[src/rtl/mips_ctrl_pkg.sv]
// rtl/mips_ctrl_pkg.sv - opcode, aluop, mux-select and state encodings for the multicycle MIPS controller
package mips_ctrl_pkg;

   localparam logic [5:0] OP_RTYPE = 6'b000000;
   localparam logic [5:0] OP_LW    = 6'b100011;
   localparam logic [5:0] OP_SW    = 6'b101011;
   localparam logic [5:0] OP_BEQ   = 6'b000100;
   localparam logic [5:0] OP_J     = 6'b000010;
   localparam logic [5:0] OP_ADDI  = 6'b001000;
   localparam logic [5:0] OP_ANDI  = 6'b001100;
   localparam logic [5:0] OP_ORI   = 6'b001101;
   localparam logic [5:0] OP_SLTI  = 6'b001010;

   localparam logic [1:0] ALUOP_ADD   = 2'b00;
   localparam logic [1:0] ALUOP_SUB   = 2'b01;
   localparam logic [1:0] ALUOP_ITYPE = 2'b10;
   localparam logic [1:0] ALUOP_RTYPE = 2'b11;

   localparam logic [1:0] PCSRC_ALU    = 2'b00;
   localparam logic [1:0] PCSRC_ALUOUT = 2'b01;
   localparam logic [1:0] PCSRC_JUMP   = 2'b10;

   localparam logic [1:0] SRCB_REG   = 2'b00;
   localparam logic [1:0] SRCB_FOUR  = 2'b01;
   localparam logic [1:0] SRCB_IMM   = 2'b10;
   localparam logic [1:0] SRCB_IMMSH = 2'b11;

   typedef enum logic [3:0] {
      S_FETCH   = 4'd0,
      S_DECODE  = 4'd1,
      S_MEMADR  = 4'd2,
      S_MEMRD   = 4'd3,
      S_MEMWB   = 4'd4,
      S_MEMWR   = 4'd5,
      S_EXECUTE = 4'd6,
      S_ALUWB   = 4'd7,
      S_IEXEC   = 4'd8,
      S_IWB     = 4'd9,
      S_BRANCH  = 4'd10,
      S_JUMP    = 4'd11
   } state_t;

   typedef struct packed {
      logic       mem_req;
      logic       memwrite;
      logic       iord;
      logic       irwrite;
      logic       pcwrite;
      logic       branch;
      logic [1:0] pcsrc;
      logic       alusrca;
      logic [1:0] alusrcb;
      logic [1:0] aluop;
      logic       regdst;
      logic       memtoreg;
      logic       regwrite;
   } ctrl_word_t;

   function automatic logic opcode_legal(input logic [5:0] op);
      case (op)
         OP_RTYPE, OP_LW, OP_SW, OP_BEQ, OP_J,
         OP_ADDI, OP_ANDI, OP_ORI, OP_SLTI: return 1'b1;
         default:                           return 1'b0;
      endcase
   endfunction

endpackage

[src/rtl/multicycle_controller_if.sv]
// rtl/multicycle_controller_if.sv - control/status bundle between the controller and the datapath/memory
interface multicycle_controller_if;

   logic [5:0] opcode;
   logic       zero;
   logic       mem_ready;

   logic       mem_req;
   logic       memwrite;
   logic       iord;
   logic       irwrite;
   logic       pcwrite;
   logic       branch;
   logic [1:0] pcsrc;
   logic       alusrca;
   logic [1:0] alusrcb;
   logic [1:0] aluop;
   logic       regdst;
   logic       memtoreg;
   logic       regwrite;
   logic       illegal;

   // zero only feeds the datapath's PC-enable; the controller never looks at it
   modport master (
      input  opcode, mem_ready,
      output mem_req, memwrite, iord, irwrite, pcwrite, branch, pcsrc,
             alusrca, alusrcb, aluop, regdst, memtoreg, regwrite, illegal
   );

   modport slave (
      output opcode, zero, mem_ready,
      input  mem_req, memwrite, iord, irwrite, pcwrite, branch, pcsrc,
             alusrca, alusrcb, aluop, regdst, memtoreg, regwrite, illegal
   );

endinterface

[src/rtl/ctrl_output_decode.sv]
// rtl/ctrl_output_decode.sv - combinational state (+mem_ready) to control-word decode
module ctrl_output_decode
   import mips_ctrl_pkg::*;
(
   input  state_t     state,
   input  logic       mem_ready,
   output ctrl_word_t word
);

   always_comb begin
      word = '0;
      case (state)
         S_FETCH: begin
            word.mem_req = 1'b1;
            word.alusrcb = SRCB_FOUR;
            word.aluop   = ALUOP_ADD;
            word.pcsrc   = PCSRC_ALU;
            // IR and PC+4 commit only on the cycle the fetch actually completes
            word.irwrite = mem_ready;
            word.pcwrite = mem_ready;
         end
         S_DECODE: begin
            word.alusrcb = SRCB_IMMSH;
            word.aluop   = ALUOP_ADD;
         end
         S_MEMADR: begin
            word.alusrca = 1'b1;
            word.alusrcb = SRCB_IMM;
            word.aluop   = ALUOP_ADD;
         end
         S_MEMRD: begin
            word.mem_req = 1'b1;
            word.iord    = 1'b1;
         end
         S_MEMWB: begin
            word.memtoreg = 1'b1;
            word.regwrite = 1'b1;
         end
         S_MEMWR: begin
            word.mem_req  = 1'b1;
            word.memwrite = 1'b1;
            word.iord     = 1'b1;
         end
         S_EXECUTE: begin
            word.alusrca = 1'b1;
            word.alusrcb = SRCB_REG;
            word.aluop   = ALUOP_RTYPE;
         end
         S_ALUWB: begin
            word.regdst   = 1'b1;
            word.regwrite = 1'b1;
         end
         S_IEXEC: begin
            word.alusrca = 1'b1;
            word.alusrcb = SRCB_IMM;
            word.aluop   = ALUOP_ITYPE;
         end
         S_IWB: begin
            word.regwrite = 1'b1;
         end
         S_BRANCH: begin
            word.alusrca = 1'b1;
            word.alusrcb = SRCB_REG;
            word.aluop   = ALUOP_SUB;
            word.branch  = 1'b1;
            word.pcsrc   = PCSRC_ALUOUT;
         end
         S_JUMP: begin
            word.pcwrite = 1'b1;
            word.pcsrc   = PCSRC_JUMP;
         end
         default: ;
      endcase
   end

endmodule

[src/rtl/multicycle_controller.sv]
// rtl/multicycle_controller.sv - main sequencing FSM of the multicycle MIPS core
module multicycle_controller
   import mips_ctrl_pkg::*;
(
   input logic                     clk,
   input logic                     rst_n,
   multicycle_controller_if.master cif
);

   state_t     state;
   state_t     state_next;
   ctrl_word_t dec_word;
   ctrl_word_t word;

   always_ff @(posedge clk) begin
      if (!rst_n) state <= S_FETCH;
      else        state <= state_next;
   end

   always_comb begin
      state_next = S_FETCH;
      case (state)
         S_FETCH:   state_next = cif.mem_ready ? S_DECODE : S_FETCH;
         S_DECODE: begin
            case (cif.opcode)
               OP_LW, OP_SW:                     state_next = S_MEMADR;
               OP_RTYPE:                         state_next = S_EXECUTE;
               OP_BEQ:                           state_next = S_BRANCH;
               OP_ADDI, OP_ANDI, OP_ORI, OP_SLTI: state_next = S_IEXEC;
               OP_J:                             state_next = S_JUMP;
               default:                          state_next = S_FETCH;
            endcase
         end
         S_MEMADR:  state_next = (cif.opcode == OP_SW) ? S_MEMWR : S_MEMRD;
         S_MEMRD:   state_next = cif.mem_ready ? S_MEMWB : S_MEMRD;
         S_MEMWR:   state_next = cif.mem_ready ? S_FETCH : S_MEMWR;
         S_EXECUTE: state_next = S_ALUWB;
         S_IEXEC:   state_next = S_IWB;
         // MEMWB, ALUWB, IWB, BRANCH, JUMP and unused codes all return to fetch
         default:   state_next = S_FETCH;
      endcase
   end

   ctrl_output_decode u_decode (
      .state     (state),
      .mem_ready (cif.mem_ready),
      .word      (dec_word)
   );

   always_comb begin
      word         = rst_n ? dec_word : '0;
      cif.mem_req  = word.mem_req;
      cif.memwrite = word.memwrite;
      cif.iord     = word.iord;
      cif.irwrite  = word.irwrite;
      cif.pcwrite  = word.pcwrite;
      cif.branch   = word.branch;
      cif.pcsrc    = word.pcsrc;
      cif.alusrca  = word.alusrca;
      cif.alusrcb  = word.alusrcb;
      cif.aluop    = word.aluop;
      cif.regdst   = word.regdst;
      cif.memtoreg = word.memtoreg;
      cif.regwrite = word.regwrite;
      cif.illegal  = rst_n && (state == S_DECODE) && !opcode_legal(cif.opcode);
   end

endmodule

[src/flat_wrapper.sv]
// flat-port wrapper written by rule: the top's interface ports become plain ports
module multicycle_controller_flat import mips_ctrl_pkg::*;
  (clk, rst_n, cif_opcode, cif_mem_ready, cif_mem_req, cif_memwrite, cif_iord, cif_irwrite, cif_pcwrite, cif_branch, cif_pcsrc, cif_alusrca, cif_alusrcb, cif_aluop, cif_regdst, cif_memtoreg, cif_regwrite, cif_illegal);
  multicycle_controller_if cif_i ();
  input logic clk;
  input logic rst_n;
  input wire logic [$bits(cif_i.opcode)-1:0] cif_opcode;
  input wire logic [$bits(cif_i.mem_ready)-1:0] cif_mem_ready;
  output wire logic [$bits(cif_i.mem_req)-1:0] cif_mem_req;
  output wire logic [$bits(cif_i.memwrite)-1:0] cif_memwrite;
  output wire logic [$bits(cif_i.iord)-1:0] cif_iord;
  output wire logic [$bits(cif_i.irwrite)-1:0] cif_irwrite;
  output wire logic [$bits(cif_i.pcwrite)-1:0] cif_pcwrite;
  output wire logic [$bits(cif_i.branch)-1:0] cif_branch;
  output wire logic [$bits(cif_i.pcsrc)-1:0] cif_pcsrc;
  output wire logic [$bits(cif_i.alusrca)-1:0] cif_alusrca;
  output wire logic [$bits(cif_i.alusrcb)-1:0] cif_alusrcb;
  output wire logic [$bits(cif_i.aluop)-1:0] cif_aluop;
  output wire logic [$bits(cif_i.regdst)-1:0] cif_regdst;
  output wire logic [$bits(cif_i.memtoreg)-1:0] cif_memtoreg;
  output wire logic [$bits(cif_i.regwrite)-1:0] cif_regwrite;
  output wire logic [$bits(cif_i.illegal)-1:0] cif_illegal;
  assign cif_i.opcode = cif_opcode;
  assign cif_i.mem_ready = cif_mem_ready;
  assign cif_mem_req = cif_i.mem_req;
  assign cif_memwrite = cif_i.memwrite;
  assign cif_iord = cif_i.iord;
  assign cif_irwrite = cif_i.irwrite;
  assign cif_pcwrite = cif_i.pcwrite;
  assign cif_branch = cif_i.branch;
  assign cif_pcsrc = cif_i.pcsrc;
  assign cif_alusrca = cif_i.alusrca;
  assign cif_alusrcb = cif_i.alusrcb;
  assign cif_aluop = cif_i.aluop;
  assign cif_regdst = cif_i.regdst;
  assign cif_memtoreg = cif_i.memtoreg;
  assign cif_regwrite = cif_i.regwrite;
  assign cif_illegal = cif_i.illegal;
  multicycle_controller u_core (.clk(clk), .rst_n(rst_n), .cif(cif_i));
endmodule
[config.mk]
export PLATFORM = asap7
export DESIGN_NAME = multicycle_controller_flat
export DESIGN_NICKNAME = d
export VERILOG_FILES = /design/src/rtl/mips_ctrl_pkg.sv /design/src/rtl/multicycle_controller_if.sv /design/src/rtl/ctrl_output_decode.sv /design/src/rtl/multicycle_controller.sv /design/src/flat_wrapper.sv
export SDC_FILE = /design/constraint.sdc
export NUM_CORES = 1
export LEC_CHECK = 0
export ABC_AREA = 1
export ABC_CLOCK_PERIOD_IN_PS = 360
export BUFFER_PORTS_ARGS = -buffer_cell BUFx2_ASAP7_75t_R
export CAP_MARGIN = 30
export CORE_MARGIN = 2
export CORE_UTILIZATION = 45
export CORNER = WC
export CTS_CLUSTER_SIZE = 14
export DETAILED_ROUTE_END_ITERATION = 8
export GPL_ROUTABILITY_DRIVEN = 0
export GPL_TIMING_DRIVEN = 0
export HOLD_SLACK_MARGIN = 6.0
export PLACE_DENSITY_LB_ADDON = 0.2
export SYNTH_ARGS = -nofsm -noshare
export SYNTH_HDL_FRONTEND = slang
export SYNTH_SLANG_ARGS = --single-unit
export TNS_END_PERCENT = 50
[constraint.sdc]
# times in ps, capacitances in fF
create_clock -name clk -period 360 [get_ports clk]
set_input_delay 72 -clock clk [delete_from_list [all_inputs] [get_ports clk]]
set_output_delay 72 -clock clk [all_outputs]
set_load 2 [all_outputs]
Word level (Yosys, flattened, before mapping)
Index checks and enable logic that the tools add are counted.
{ "totals": {"output_inout_bits": 17, "regBits": 4} }
{ "classes": {"n_reduce_logical": 12, "eq_ne": 19, "muxes": 20} }
{ "op_table": {"columns": ["cell", "count"], "rows": [
  ["one-hot mux 4 bit (7 select lines)", 1],
  ["== test 6 x 4 -> 1 bit (second input constant)", 4],
  ["one-hot mux 4 bit (6 select lines)", 1],
  ["one-hot mux 4 bit (5 select lines)", 1],
  ["== test 4 x 3 -> 1 bit (second input constant)", 4],
  ["== test 4 bit (second input constant)", 4],
  ["two-way mux 16 bit", 1],
  ["== test 6 bit (second input constant)", 2],
  ["two-way mux 1 bit", 11],
  ["two-way mux 3 bit", 3],
  ["OR reduction 9 bit", 1],
  ["== test 4 x 2 -> 1 bit (second input constant)", 2],
  ["OR reduction 4 bit", 2],
  ["== test 6 x 2 -> 1 bit (second input constant)", 1],
  ["== test 6 x 3 -> 1 bit (second input constant)", 1],
  ["zero test 6 bit", 1],
  ["OR reduction 3 bit", 2],
  ["== test 4 x 1 -> 1 bit (second input constant)", 1],
  ["zero test 4 bit", 1],
  ["one-hot mux 2 bit (2 select lines)", 1],
  ["OR reduction 2 bit", 2],
  ["logical AND 1 bit", 2],
  ["one-hot mux 1 bit (2 select lines)", 1],
  ["zero test 1 bit", 1]
]} }

Longest topological paths before layout
Gate-level depths: netlist of the first run.
{ "logic_depth": {"depth_word": 5, "mapped_depth": 6, "depth_no_buf": 6} }

Hierarchy
Synthesis of the first run repeated with hierarchy kept, for this count alone.
{ "unflattened": {"hier_cells": 137, "area_unflattened_um2": 14.099} }
{ "by_module_without_submodules": {"columns": ["module", "n_inst", "cells_each", "area_per_inst_um2"], "rows": [
  ["multicycle_controller", 1, 96, 9.725],
  ["ctrl_output_decode", 1, 41, 4.374]
]} }

Least setup slack after synthesis of the first run
No wires, ideal clock.
{ "synth_path": {"path_kind": "register to output", "from": "reg u_core.state[1]", "to": "out cif_mem_req", "slack_ps": 11.5, "stages_incl_launch_ff": 6, "path_buffers": 0, "arrival_ps": 276.5, "t_required_ps": 288.0, "path_cell_list": "DFFHQNx1 -> INVx2 -> NOR2x1 -> NAND2x1 -> AOI21x1 -> AO21x1"} }
{ "synth_via": {"elab_chain_cells": 4} }
{ "synth_lines": {"columns": ["item", "line", "source"], "rows": [
  ["start: declaration", "multicycle_controller.sv:10", "state_t state;"],
  ["start signal: assignment", "multicycle_controller.sv:17", "else state <= state_next;"],
  ["== test 4 x 2 -> 1 bit, or another cell as far along", "ctrl_output_decode.sv:12", "case (state)"],
  ["OR reduction 3 bit (no source line) *", null, null],
  ["two-way mux 1 bit *", "ctrl_output_decode.sv:12", null],
  ["two-way mux 16 bit *", "multicycle_controller.sv:51", "word = rst_n ? dec_word : '0;"],
  ["end: declaration", "flat_wrapper.sv:9", "output wire logic [$bits(cif_i.mem_req)-1:0] cif_mem_req;"]
]} }
Mark *: on every way between the ends. The rest lies on a longest branch, timed or not.

Worst setup path after layout of the first run
{ "layout_path": {"from": "reg u_core.state[1]", "to": "out cif_alusrca"} }
{ "layout_via": {"elab_chain_cells": 4} }
{ "layout_lines": {"columns": ["item", "line", "source"], "rows": [
  ["== test 4 bit, or another cell as far along", "ctrl_output_decode.sv:12", null],
  ["OR reduction 4 bit (no source line) *", null, null],
  ["two-way mux 1 bit *", "ctrl_output_decode.sv:12", null],
  ["two-way mux 16 bit *", "multicycle_controller.sv:51", null],
  ["end: declaration", "flat_wrapper.sv:16", "output wire logic [$bits(cif_i.alusrca)-1:0] cif_alusrca;"]
]} }
Marks and branches as above.

==> impl_results.rst, run 1 <==
.. list-table::
   :header-rows: 1

   * - Metric
     - Value
   * - Post-synthesis instance total
     - just over 90
   * - Maximum fanout along the worst path
     - 4
   * - Final Critical Period
     - ~420 ps
   * - Setup violation total in the final timing report
     - 18
   * - Clock buffer depth
     - 2
   * - Final Hold Fails
     - 0
   * - Die Ht
     - just under 9 microns
   * - Final core area utilization
     - between 70 and 80%
   * - Synthesis-stage register bit count
     - 4
   * - Worst min path class
     - in2reg
   * - Overall Global Routing Usage
     - between 4 and 5%
   * - Achievable clock frequency
     - 2374 MHz
   * - Routed vias
     - approximately 900
   * - Share of the cycle needed by the critical path after routing
     - 117.0%
   * - Final Non-Filler Cells
     - between 150 and 200
   * - Leakage Power
     - between 200 and 300 nW
   * - Largest reg by FF count
     - u_core.state
   * - Area after detailed placement
     - between 10 and 15 sq um
   * - Cell family with most CP delay
     - flip-flops
   * - Worst-case vdd ir drop
     - 1.035 mV
   * - Worst clock skew
     - ~2.9 ps
   * - Largest registers ranked by flip-flop count
     - u_core.state (4)
   * - Iteration-0 DRC count of the detailed router
     - 5
   * - Flip-flop count of the largest register after layout
     - 4
   * - Setup repair after global routing missed its margin
     - yes
   * - Nature of the critical path startpoint
     - flip-flop
   * - Number of max-cap violations
     - 0
   * - Part of the Yosys area used for sequential elements
     - 11.78%
   * - Signed area change from the synthesized netlist to the final layout
     - 54.05%
   * - Vias in the first global route
     - 907
   * - Ratio of routed vias to standard cells
     - 5.398
   * - Per-cell routed wire length
     - roughly 1.6 microns
   * - Share of layout cells above drive strength 1
     - between 50% and 60%
   * - DP Worst Slack
     - -31.74 ps
   * - Power density normalized to cell area
     - 2810 nW/um^2
   * - Synthesized area per cell
     - about 0.11 sq um
   * - Count of H-tree levels built during CTS
     - 1
   * - Final Hold Slack
     - roughly 87 ps
   * - Count of cell types in the netlist
     - 18
   * - Worst max-slew margin expressed relative to the limit
     - between 70 and 80%
   * - Master of the slowest instance on the critical path
     - DFFHQNx1
   * - Clock tree from TritonCTS
     - built
   * - Hold buffer count at CTS
     - 0
   * - FP Rows
     - 16
   * - Slew at the pin closest to its max-slew limit
     - approximately 90 ps
   * - Final Max Slew Viols
     - 0
   * - Count of yosys warnings during synthesis
     - 1
   * - Sink Count
     - 4
   * - CP required
     - roughly 290 ps
   * - Kind of end point of the critical path
     - output pin
   * - Summed area of non-filler cells in the final layout
     - around 15 sq um
   * - Floorplan die area
     - 75.52 sq um
   * - Final wirelength
     - 263 microns
   * - Cell total after placement
     - around 150
   * - First-pass iteration count of the detailed router
     - 2
   * - Pin count of the biggest net entering global routing
     - 11
   * - Nets@finish
     - 145
   * - Post-Syn Nets
     - approximately 100
   * - Cell area after synthesis
     - around 9.9 sq um
   * - Wire length of the first global-routing pass
     - approximately 420 microns
   * - GRT Residual Overflow
     - 0
   * - DRC errors left
     - 0
   * - Antenna viol nets, final
     - 0
   * - Largest stage delay, worst path
     - approximately 94 ps
   * - Number of port buffers
     - 24
   * - Floorplan core area
     - 19.83 sq um
   * - Ports
     - 26
   * - Clock tree root driver cell
     - BUFx2
   * - Total of fill cells in the finished design
     - approximately 110
   * - Startpoint-to-endpoint class of the critical path
     - reg2out
   * - Final antenna diode count
     - 0
   * - Count of buffer and inverter cells on the critical path
     - 2
   * - Effective utilization at floorplan
     - roughly half
   * - Violated checks
     - negative setup slack
   * - Width of the die
     - ~8.7 microns
   * - Clk slew on worst S/H paths
     - between 15 and 20 ps
   * - Num CTS Buffers
     - 3
   * - Arrival time at the worst endpoint
     - roughly 350 ps
   * - Critical-path cell list
     - BUFx3 > AND2x4 > NAND2x2 > NAND2x2 > AO21x1 > BUFx3
   * - Clock insertion delay at the later pin of the skew report
     - 51 ps
   * - Detailed-placement wirelength estimate
     - 191.2 microns
   * - Run status
     - finished, violations left
   * - Post-layout worst setup margin
     - -61.29 ps
==> per-layer routing <==
layer | vias to the layer above | share of wire, % | wire length [microns] | GRT usage (%)
M6 | 0 | 0 | 0 | 0
M4 | 12 | 6.5 | 17 | 1.330
M3 | 33 | 54 | 143 | 9.807
M2 | 461 | 34 | 89 | 7.238
M5 | 0 | 4.6 | 12 | 1.994
M1 | 390 | - | - | -
M7 | - | 0 | 0 | 0
==> worst min-delay path: cells and delay by family <==
kind                   cells  cell delay [ps]
buffers and inverters      1               32
AOI/OAI and AO/OA          2               33
and+or+nand+nor            1               18
==> per-stage QoR <==
| step | total power, mW | setup TNS [ps] |
|---|---|---|
| after CTS | 0.04191 | -494.9 |
| after global routing | 0.04454 | -757.9 |
| final | 0.04285 | -586.5 |
| after global placement | 0.02739 | -76.03 |
| after detailed placement | 0.02754 | -79.95 |
| after floorplan | 0.02327 | 0 |
==> power breakdown <==
group / switching, mW / leakage [nW] / total, mW / internal, mW
clock: 0.00414 / 2.83 / 0.0107 / 0.00652
sequential: 0.000605 / 10.5 / 0.0116 / 0.0110
combinational: 0.0109 / 243 / 0.0206 / 0.00943
total: 0.0157 / 256 / 0.0429 / 0.0269
==> layout make-up <==
cell class                      instances  area [sq um]  share of cell area, %
Tap cell                               32        0.9331                  6.119
Timing Repair Buffer                   39         3.587                  23.52
Clock buffer                            3        0.2187                  1.434
Multi-Input combinational cell         77         8.690                  56.98
Inverter                                7        0.3353                  2.199
Buffer                                  4        0.3208                  2.103
Sequential cell                         4         1.166                  7.648
==> path summary, 6_finish.rpt <==
| kind | slack (ps) | from | to | cells after the start |
|---|---|---|---|---|
| setup / recovery | -61 | u_core.state[1] | cif_alusrca | 6 |
| hold / removal | 87 | cif_mem_ready | u_core.state[0] | 4 |
| setup reg to reg | -9 | u_core.state[1] | u_core.state[3] | 8 |
| hold reg to reg | 180 | u_core.state[2] | u_core.state[1] | 5 |
==> cell usage in the layout (no fill, tap or decap) <==
cell type and count:
NAND2x1 4, AOI21x1 8, OAI21x1 8, NAND2x2 8
INVx1 5, BUFx3 13, OA21x2 1, NOR2x1 14
AO21x1 4, AND2x4 6, AND2x2 3, BUFx6f 8
OR3x1 1, DFFHQNx1 4, NOR2x2 2, OA211x2 1
AND3x1 10, BUFx2 25, NOR3x1 1, NAND3x1 6
INVx2 2
==> Yosys cell counts <==
cell | count | area share (%)
NOR2x1 | 16 | 14
AND3x1 | 10 | 8.8
AOI21x1 | 8 | 9.4
NAND2x1 | 8 | 7.1
OAI21x1 | 8 | 9.4
AND2x2 | 7 | 6.2
NAND3x1 | 6 | 9.7
INVx1 | 5 | 2.2
AO21x1 | 4 | 3.5
BUFx2 | 4 | 2.9
DFFHQNx1 | 4 | 12
NAND2x2 | 4 | 5.9
AND2x4 | 2 | 2.9
INVx2 | 2 | 1.2
NOR3x1 | 1 | 1.6
OA211x2 | 1 | 1.2
OA21x2 | 1 | 1.0
OR3x1 | 1 | 0.88
==> cell families after synthesis <==
group / count (synthesis) / share of synthesized area, %
simple gates: 55 / 57.29
compound gates: 22 / 24.59
buf+inv: 11 / 6.333
flops: 4 / 11.78
==> repair_timing <==
| action | in CTS | in global routing |
|---|---|---|
| setup buffers | 14 | 1 |
| resized for setup | 26 | 11 |
| pin swaps | 13 | 6 |
| cloned | 0 | 0 |
| endpoints found under the setup margin | 14 | 21 |
Note: power is estimated with default switching activity, not from simulation.
==> run 2, diff against run 1 <==
--- a/config.mk
+++ b/config.mk
@@ -9,8 +9,10 @@
 export ABC_CLOCK_PERIOD_IN_PS = 360
 export BUFFER_PORTS_ARGS = -buffer_cell BUFx2_ASAP7_75t_R
 export CAP_MARGIN = 30
+export CELL_PAD_IN_SITES_DETAIL_PLACEMENT = 0
+export CELL_PAD_IN_SITES_GLOBAL_PLACEMENT = 1
 export CORE_MARGIN = 2
-export CORE_UTILIZATION = 45
+export CORE_UTILIZATION = 37
 export CORNER = WC
 export CTS_CLUSTER_SIZE = 14
 export DETAILED_ROUTE_END_ITERATION = 8
==> run 2 against run 1 <==
  * The flow still finishes with violations (negative setup slack)
  * Clock power barely moved
  * Critical path type unchanged
  * Largest power group unchanged
  * Via count fell by 1.3%
  * Power fell by 4.9%
  * Flip-flop and latch count did not move
==> impl_results.rst, run 2 (synthesis gave the netlist of run 1 again) <==
.. list-table::
   :header-rows: 1

   * - Metric
     - Value
   * - Run status
     - finished, violations left
   * - Violated checks
     - negative setup slack
   * - Worst clock skew
     - roughly 2.0 ps
   * - First-pass iteration count of the detailed router
     - 2
   * - Startpoint-to-endpoint class of the critical path
     - reg2out
   * - Per-cell routed wire length
     - about 1.4 microns
   * - Register cell area after layout
     - approximately 1.2 sq um
   * - Final core area utilization
     - roughly 62%
   * - FP Rows
     - 18
   * - Leakage Power
     - approximately 250 nW
   * - Number of max-cap violations
     - 0
   * - Iteration-0 DRC count of the detailed router
     - 14
   * - Detailed-placement wirelength estimate
     - 205.2 microns
   * - Area after detailed placement
     - ~13 sq um
   * - Final Non-Filler Cells
     - approximately 170
   * - Antenna viol nets, final
     - 0
   * - Worst max-slew margin expressed relative to the limit
     - between 70 and 80%
   * - Setup slack, reg-to-reg
     - ~13 ps
   * - Floorplan die area
     - 84.13 sq um
   * - Vias in the first global route
     - slightly above 900
   * - Nets@finish
     - 146
   * - Number of port buffers
     - 24
   * - Width of the die
     - 9.172 microns
   * - Clk slew on worst S/H paths
     - 15 ps
   * - Overall Global Routing Usage
     - ~3.7%
   * - Kind of end point of the critical path
     - output pin
   * - Total of fill cells in the finished design
     - approximately 170
   * - Clock tree root driver cell
     - BUFx2
   * - Count of H-tree levels built during CTS
     - 1
   * - Setup violation total in the final timing report
     - 16
   * - Final wirelength
     - around 250 microns
   * - Commonest cells after routing, fill and taps aside
     - 28 x BUFx2, 14 x NOR2x1, 14 x BUFx3
   * - Slew at the pin closest to its max-slew limit
     - 88.68 ps
   * - Power density normalized to cell area
     - ~2700 nW/um^2
   * - Wire length of the first global-routing pass
     - about 420 microns
   * - Ports
     - 26
   * - Nature of the critical path startpoint
     - flip-flop
   * - Largest registers ranked by flip-flop count
     - u_core.state (4)
   * - Largest reg by FF count
     - u_core.state
   * - Post-layout worst setup margin
     - -51.23 ps
   * - Worst-case vdd ir drop
     - around 1.3 mV
   * - Most common cell after layout, fill and taps aside
     - BUFx2
   * - Sink Count
     - 4
   * - Cell total after placement
     - 152
   * - Setup repair after global routing missed its margin
     - yes
   * - Maximum fanout along the worst path
     - 5
   * - Signed area change from the synthesized netlist to the final layout
     - 53.46%
   * - Num CTS Buffers
     - 3
   * - Effective utilization at floorplan
     - about two fifths
   * - Multi-input logic area
     - between 8 and 9 sq um
   * - Share of the cycle needed by the critical path after routing
     - 114.2%
   * - GRT Residual Overflow
     - 0
   * - CP required
     - roughly 290 ps
   * - Floorplan core area
     - approximately 25 sq um
   * - Clock tree from TritonCTS
     - built
   * - Clock insertion delay at the later pin of the skew report
     - ~50 ps
   * - Pin count of the biggest net entering global routing
     - 11
   * - Total design power
     - around 41 uW
   * - Final Hold Fails
     - 0
   * - Achievable clock frequency
     - ~2400 MHz
   * - DRC errors left
     - 0
   * - Final Critical Period
     - 411.2 ps
   * - Share of layout cells above drive strength 1
     - roughly half
   * - Routed vias
     - 884
   * - Final antenna diode count
     - 0
   * - Arrival time at the worst endpoint
     - between 300 and 400 ps
   * - Summed area of non-filler cells in the final layout
     - approximately 15 sq um
   * - Hold buffer count at CTS
     - 0
   * - Clock buffer depth
     - 2
   * - Ratio of routed vias to standard cells
     - between 5 and 6
   * - Flip-flop count of the largest register after layout
     - 4
   * - Worst min path class
     - in2reg
   * - Die Ht
     - around 9.2 microns
   * - Final Max Slew Viols
     - 0
## run 2: cell type report
class / instances / share of cell area [%]
well taps: 36 / 6.910
clock buffers: 3 / 1.440
flip-flops and latches: 4 / 7.678
inverters: 7 / 2.303
multi-input cells: 77 / 56.81
repair buffers: 41 / 23.32
plain buffers: 3 / 1.536
## run 2: repair_timing
| action | 4_1_cts | 5_1_grt |
|---|---|---|
| pin swaps | 11 | 8 |
| gates resized for setup | 27 | 6 |
| setup endpoints to repair | 14 | 17 |
| setup buffers | 12 | 5 |
## run 2: where the power goes
part	internal [mW]	total, mW	switching (mW)
sequential	0.0110	0.0116	0.000598
clock	0.00651	0.0104	0.00389
combinational	0.00815	0.0188	0.0104
total	0.0256	0.0408	0.0149
## run 2: stage by stage
step / setup WS (ps) / TNS [ps] / hold WS [ps]
3_3_place_gp: -29.07 / -70.91 / 144.3
6_report: -51.23 / -430.4 / 89.29
3_5_place_dp: -35.29 / -88.19 / 143.3
2_1_floorplan: 11.53 / 0 / 121.6
5_1_grt: -64.12 / -622.1 / 91.35
4_1_cts: -54.35 / -455.5 / 88.51
## run 2: path summary, 6_finish.rpt
path | from | to | cells after the start
hold reg to reg | u_core.state[2] | u_core.state[0] | 4
hold / removal | cif_mem_ready | u_core.state[1] | 4
setup reg to reg | u_core.state[2] | u_core.state[0] | 8
setup / recovery | u_core.state[0] | cif_illegal | 6
## run 2: layer usage
metal | routed length [microns] | track usage (%) | part of all wire [%]
M2 | 99 | 7.035 | 40
M5 | 7 | 1.099 | 2.8
M3 | 124 | 7.996 | 50
M7 | 0 | 0 | 0
M6 | 0 | 0 | 0
M4 | 15 | 1.464 | 6.1
## run 2: critical path: stages (launching register included)
cell and delay, ps:
DFFHQNx1 107, NOR2x2 52, NAND2x2 32, NOR2x1 23
OAI21x1 17, NOR3x1 22, BUFx3 35
==> run 3, diff against run 2 <==
--- a/config.mk
+++ b/config.mk
@@ -19,7 +19,7 @@
 export GPL_ROUTABILITY_DRIVEN = 0
 export GPL_TIMING_DRIVEN = 0
 export HOLD_SLACK_MARGIN = 6.0
-export PLACE_DENSITY_LB_ADDON = 0.2
+export PLACE_DENSITY = 0.79
 export SYNTH_ARGS = -nofsm -noshare
 export SYNTH_HDL_FRONTEND = slang
 export SYNTH_SLANG_ARGS = --single-unit
==> run 3 against run 2 <==
  * The flow still finishes with violations (negative setup slack)
  * Setup slack lost 2.1 ps
  * Non-clock buffer count shrank 2
  * Clock skew grew 0.38 ps
  * Die area is the same
  * Critical path type unchanged
  * Largest cell class unchanged
==> impl_results.rst, run 3 (synthesis gave the netlist of run 1 again) <==
.. list-table::
   :header-rows: 1

   * - Metric
     - Value
   * - Floorplan die area
     - ~84 sq um
   * - Achievable clock frequency
     - around 2400 MHz
   * - Width of the die
     - 9.172 microns
   * - Total of fill cells in the finished design
     - between 150 and 200
   * - DP Worst Slack
     - -31.31 ps
   * - Detailed-placement wirelength estimate
     - 198.2 microns
   * - Nets@finish
     - around 140
   * - Flip-flop count of the largest register after layout
     - 4
   * - Final Max Slew Viols
     - 0
   * - Floorplan core area
     - between 20 and 25 sq um
   * - Wire length on M3
     - 125 microns
   * - Cell internal power dissipation
     - ~26 uW
   * - Area after detailed placement
     - roughly 13 sq um
   * - Number of max-cap violations
     - 0
   * - Per-cell routed wire length
     - roughly 1.4 microns
   * - Overall Global Routing Usage
     - 3.591%
   * - Total design power
     - slightly above 40 uW
   * - Maximum fanout along the worst path
     - 4
   * - Final Hold Fails
     - 0
   * - Final wirelength
     - around 240 microns
   * - Worst R2R Path Depth
     - 9
   * - Largest reg by FF count
     - u_core.state
   * - Clk slew on worst S/H paths
     - between 10 and 15 ps
   * - Fraction of power consumed by sequential logic
     - approximately 28%
   * - Clock tree from TritonCTS
     - built
   * - First-pass iteration count of the detailed router
     - 2
   * - Run status
     - finished, violations left
   * - Worst min path class
     - in2reg
   * - Endpoint of the worst hold-timing path
     - u_core.state[0]
   * - Ratio of routed vias to standard cells
     - roughly 5.4
   * - Slew at the pin closest to its max-slew limit
     - 82.25 ps
   * - Share of the cycle needed by the critical path after routing
     - 114.8%
   * - Nature of the critical path startpoint
     - flip-flop
   * - Setup violation total in the final timing report
     - 17
   * - Worst reg2reg path endpoint
     - u_core.state[2]
   * - Antenna viol nets, final
     - 0
   * - Worst max-slew margin expressed relative to the limit
     - between 70% and 80%
   * - FF-to-FF Start
     - u_core.state[1]
   * - Clock tree root driver cell
     - BUFx2
   * - Iteration-0 DRC count of the detailed router
     - 10
   * - DRC errors left
     - 0
   * - Switching Power
     - ~15 uW
   * - Final antenna diode count
     - 0
   * - Commonest cells after routing, fill and taps aside
     - 25 x BUFx2, 16 x BUFx3, 13 x NOR2x1
   * - Violated checks
     - negative setup slack
   * - Pin count of the biggest net entering global routing
     - 11
   * - Power density normalized to cell area
     - 2755 nW/um^2
   * - Final Critical Period
     - approximately 410 ps
   * - Number of cells on the worst hold path
     - 4
   * - Startpoint-to-endpoint class of the critical path
     - reg2out
   * - Leakage Power
     - 241.8 nW
   * - Routed wire length on M4
     - 11 microns
   * - CP required
     - approximately 290 ps
   * - Ports
     - 26
   * - Die Ht
     - just over 9 microns
   * - Vias in the first global route
     - roughly 890
   * - Number of port buffers
     - 24
   * - Num CTS Buffers
     - 3
   * - Post-layout worst setup margin
     - -53.29 ps
   * - Sum of routed wire segments on M2
     - about 90 microns
   * - Routed vias
     - between 900 and 1000
   * - Worst clock skew
     - 2.420 ps
   * - Signed area change from the synthesized netlist to the final layout
     - 52.28%
   * - Hold wc startpoint
     - cif_mem_ready
   * - Share of total power in the clock network
     - between 20% and 30%
   * - Kind of end point of the critical path
     - output pin
   * - Count of H-tree levels built during CTS
     - 1
   * - Arrival time at the worst endpoint
     - 341 ps
   * - Clock buffer depth
     - 2
   * - Worst-case vdd ir drop
     - roughly 1.6 mV
   * - Sink Count
     - 4
   * - Largest registers ranked by flip-flop count
     - u_core.state (4)
   * - Summed area of non-filler cells in the final layout
     - about 15 sq um
   * - Setup repair after global routing missed its margin
     - yes
   * - Wire length of the first global-routing pass
     - roughly 400 microns
   * - Share of layout cells above drive strength 1
     - 52.63%
   * - Effective utilization at floorplan
     - about two fifths
   * - Clock insertion delay at the later pin of the skew report
     - 50 ps
   * - Part of the total power dissipated in combinational logic
     - between 40% and 50%
   * - GRT Residual Overflow
     - 0
   * - Setup slack, reg-to-reg
     - -5 ps
   * - FP Rows
     - 18
   * - Switching share of power
     - a little over a third
   * - Final core area utilization
     - approximately three fifths
   * - Most common cell after layout, fill and taps aside
     - BUFx2
run 3: changes by cell type in the layout (fill, tap and decap cells not counted), sizes merged:
cell,change
BUF,-2
run 3: worst max path at each step:
stage                               start        endpoint
after floorplan           u_core.state[1]     cif_mem_req
after global placement    u_core.state[1]     cif_illegal
after global routing      u_core.state[1]     cif_illegal
after detailed placement  u_core.state[1]     cif_illegal
after CTS                 u_core.state[1]     cif_illegal
final                     u_core.state[1]  cif_alusrcb[1]
run 3: stage by stage:
step / hold WS (ps) / setup TNS [ps] / std cells
after floorplan: 121.6 / 0 / 92
after global placement: 142.4 / -77.11 / 152
after detailed placement: 141.0 / -80.41 / 152
after CTS: 85.18 / -479.8 / 168
after global routing: 88.40 / -652.3 / 169
final: 87.03 / -436.1 / 169
run 3: worst max-delay path: stages (launching register included):
cell and delay (ps):
DFFHQNx1 95, BUFx3 40, AND2x4 34, NAND2x2 27, NAND2x1 25, OA21x2 41, BUFx6f 27
run 3: layer usage:
layer | global-route usage, % | vias up | share of wire, %
M1 | - | 388 | -
M2 | 7.117 | 457 | 38
M3 | 7.498 | 47 | 52
M4 | 0.6138 | 23 | 4.6
M5 | 2.055 | 0 | 5.8
M6 | 0 | 0 | 0
M7 | 0 | - | 0
run 3: what timing repair did:
action                                  CTS  global route
pin swaps                                 7             8
setup buffers                            13             2
endpoints found under the setup margin   14            20
hold buffers                              0             0
gates resized for setup                  28             6
hold endpoints to repair                  0             0
run 3: layout make-up:
type / instances / area (sq um) / share of cell area (%)
plain buffers: 3 / 0.2333 / 1.547
well taps: 36 / 1.050 / 6.963
inverters: 7 / 0.3645 / 2.418
multi-input cells: 77 / 8.690 / 57.64
flip-flops and latches: 4 / 1.166 / 7.737
clock buffers: 3 / 0.2187 / 1.451
repair buffers: 39 / 3.353 / 22.24
run 3: power groups by stage:
stage	Clock, mW	Sequential [mW]	Combinational (mW)
finish	0.0105	0.0115	0.0195
global route	0.0112	0.0116	0.0205
CTS	0.0107	0.0115	0.0191
detailed placement	0	0.0117	0.0159
global placement	0	0.0117	0.0159
floorplan	0	0.0116	0.0116
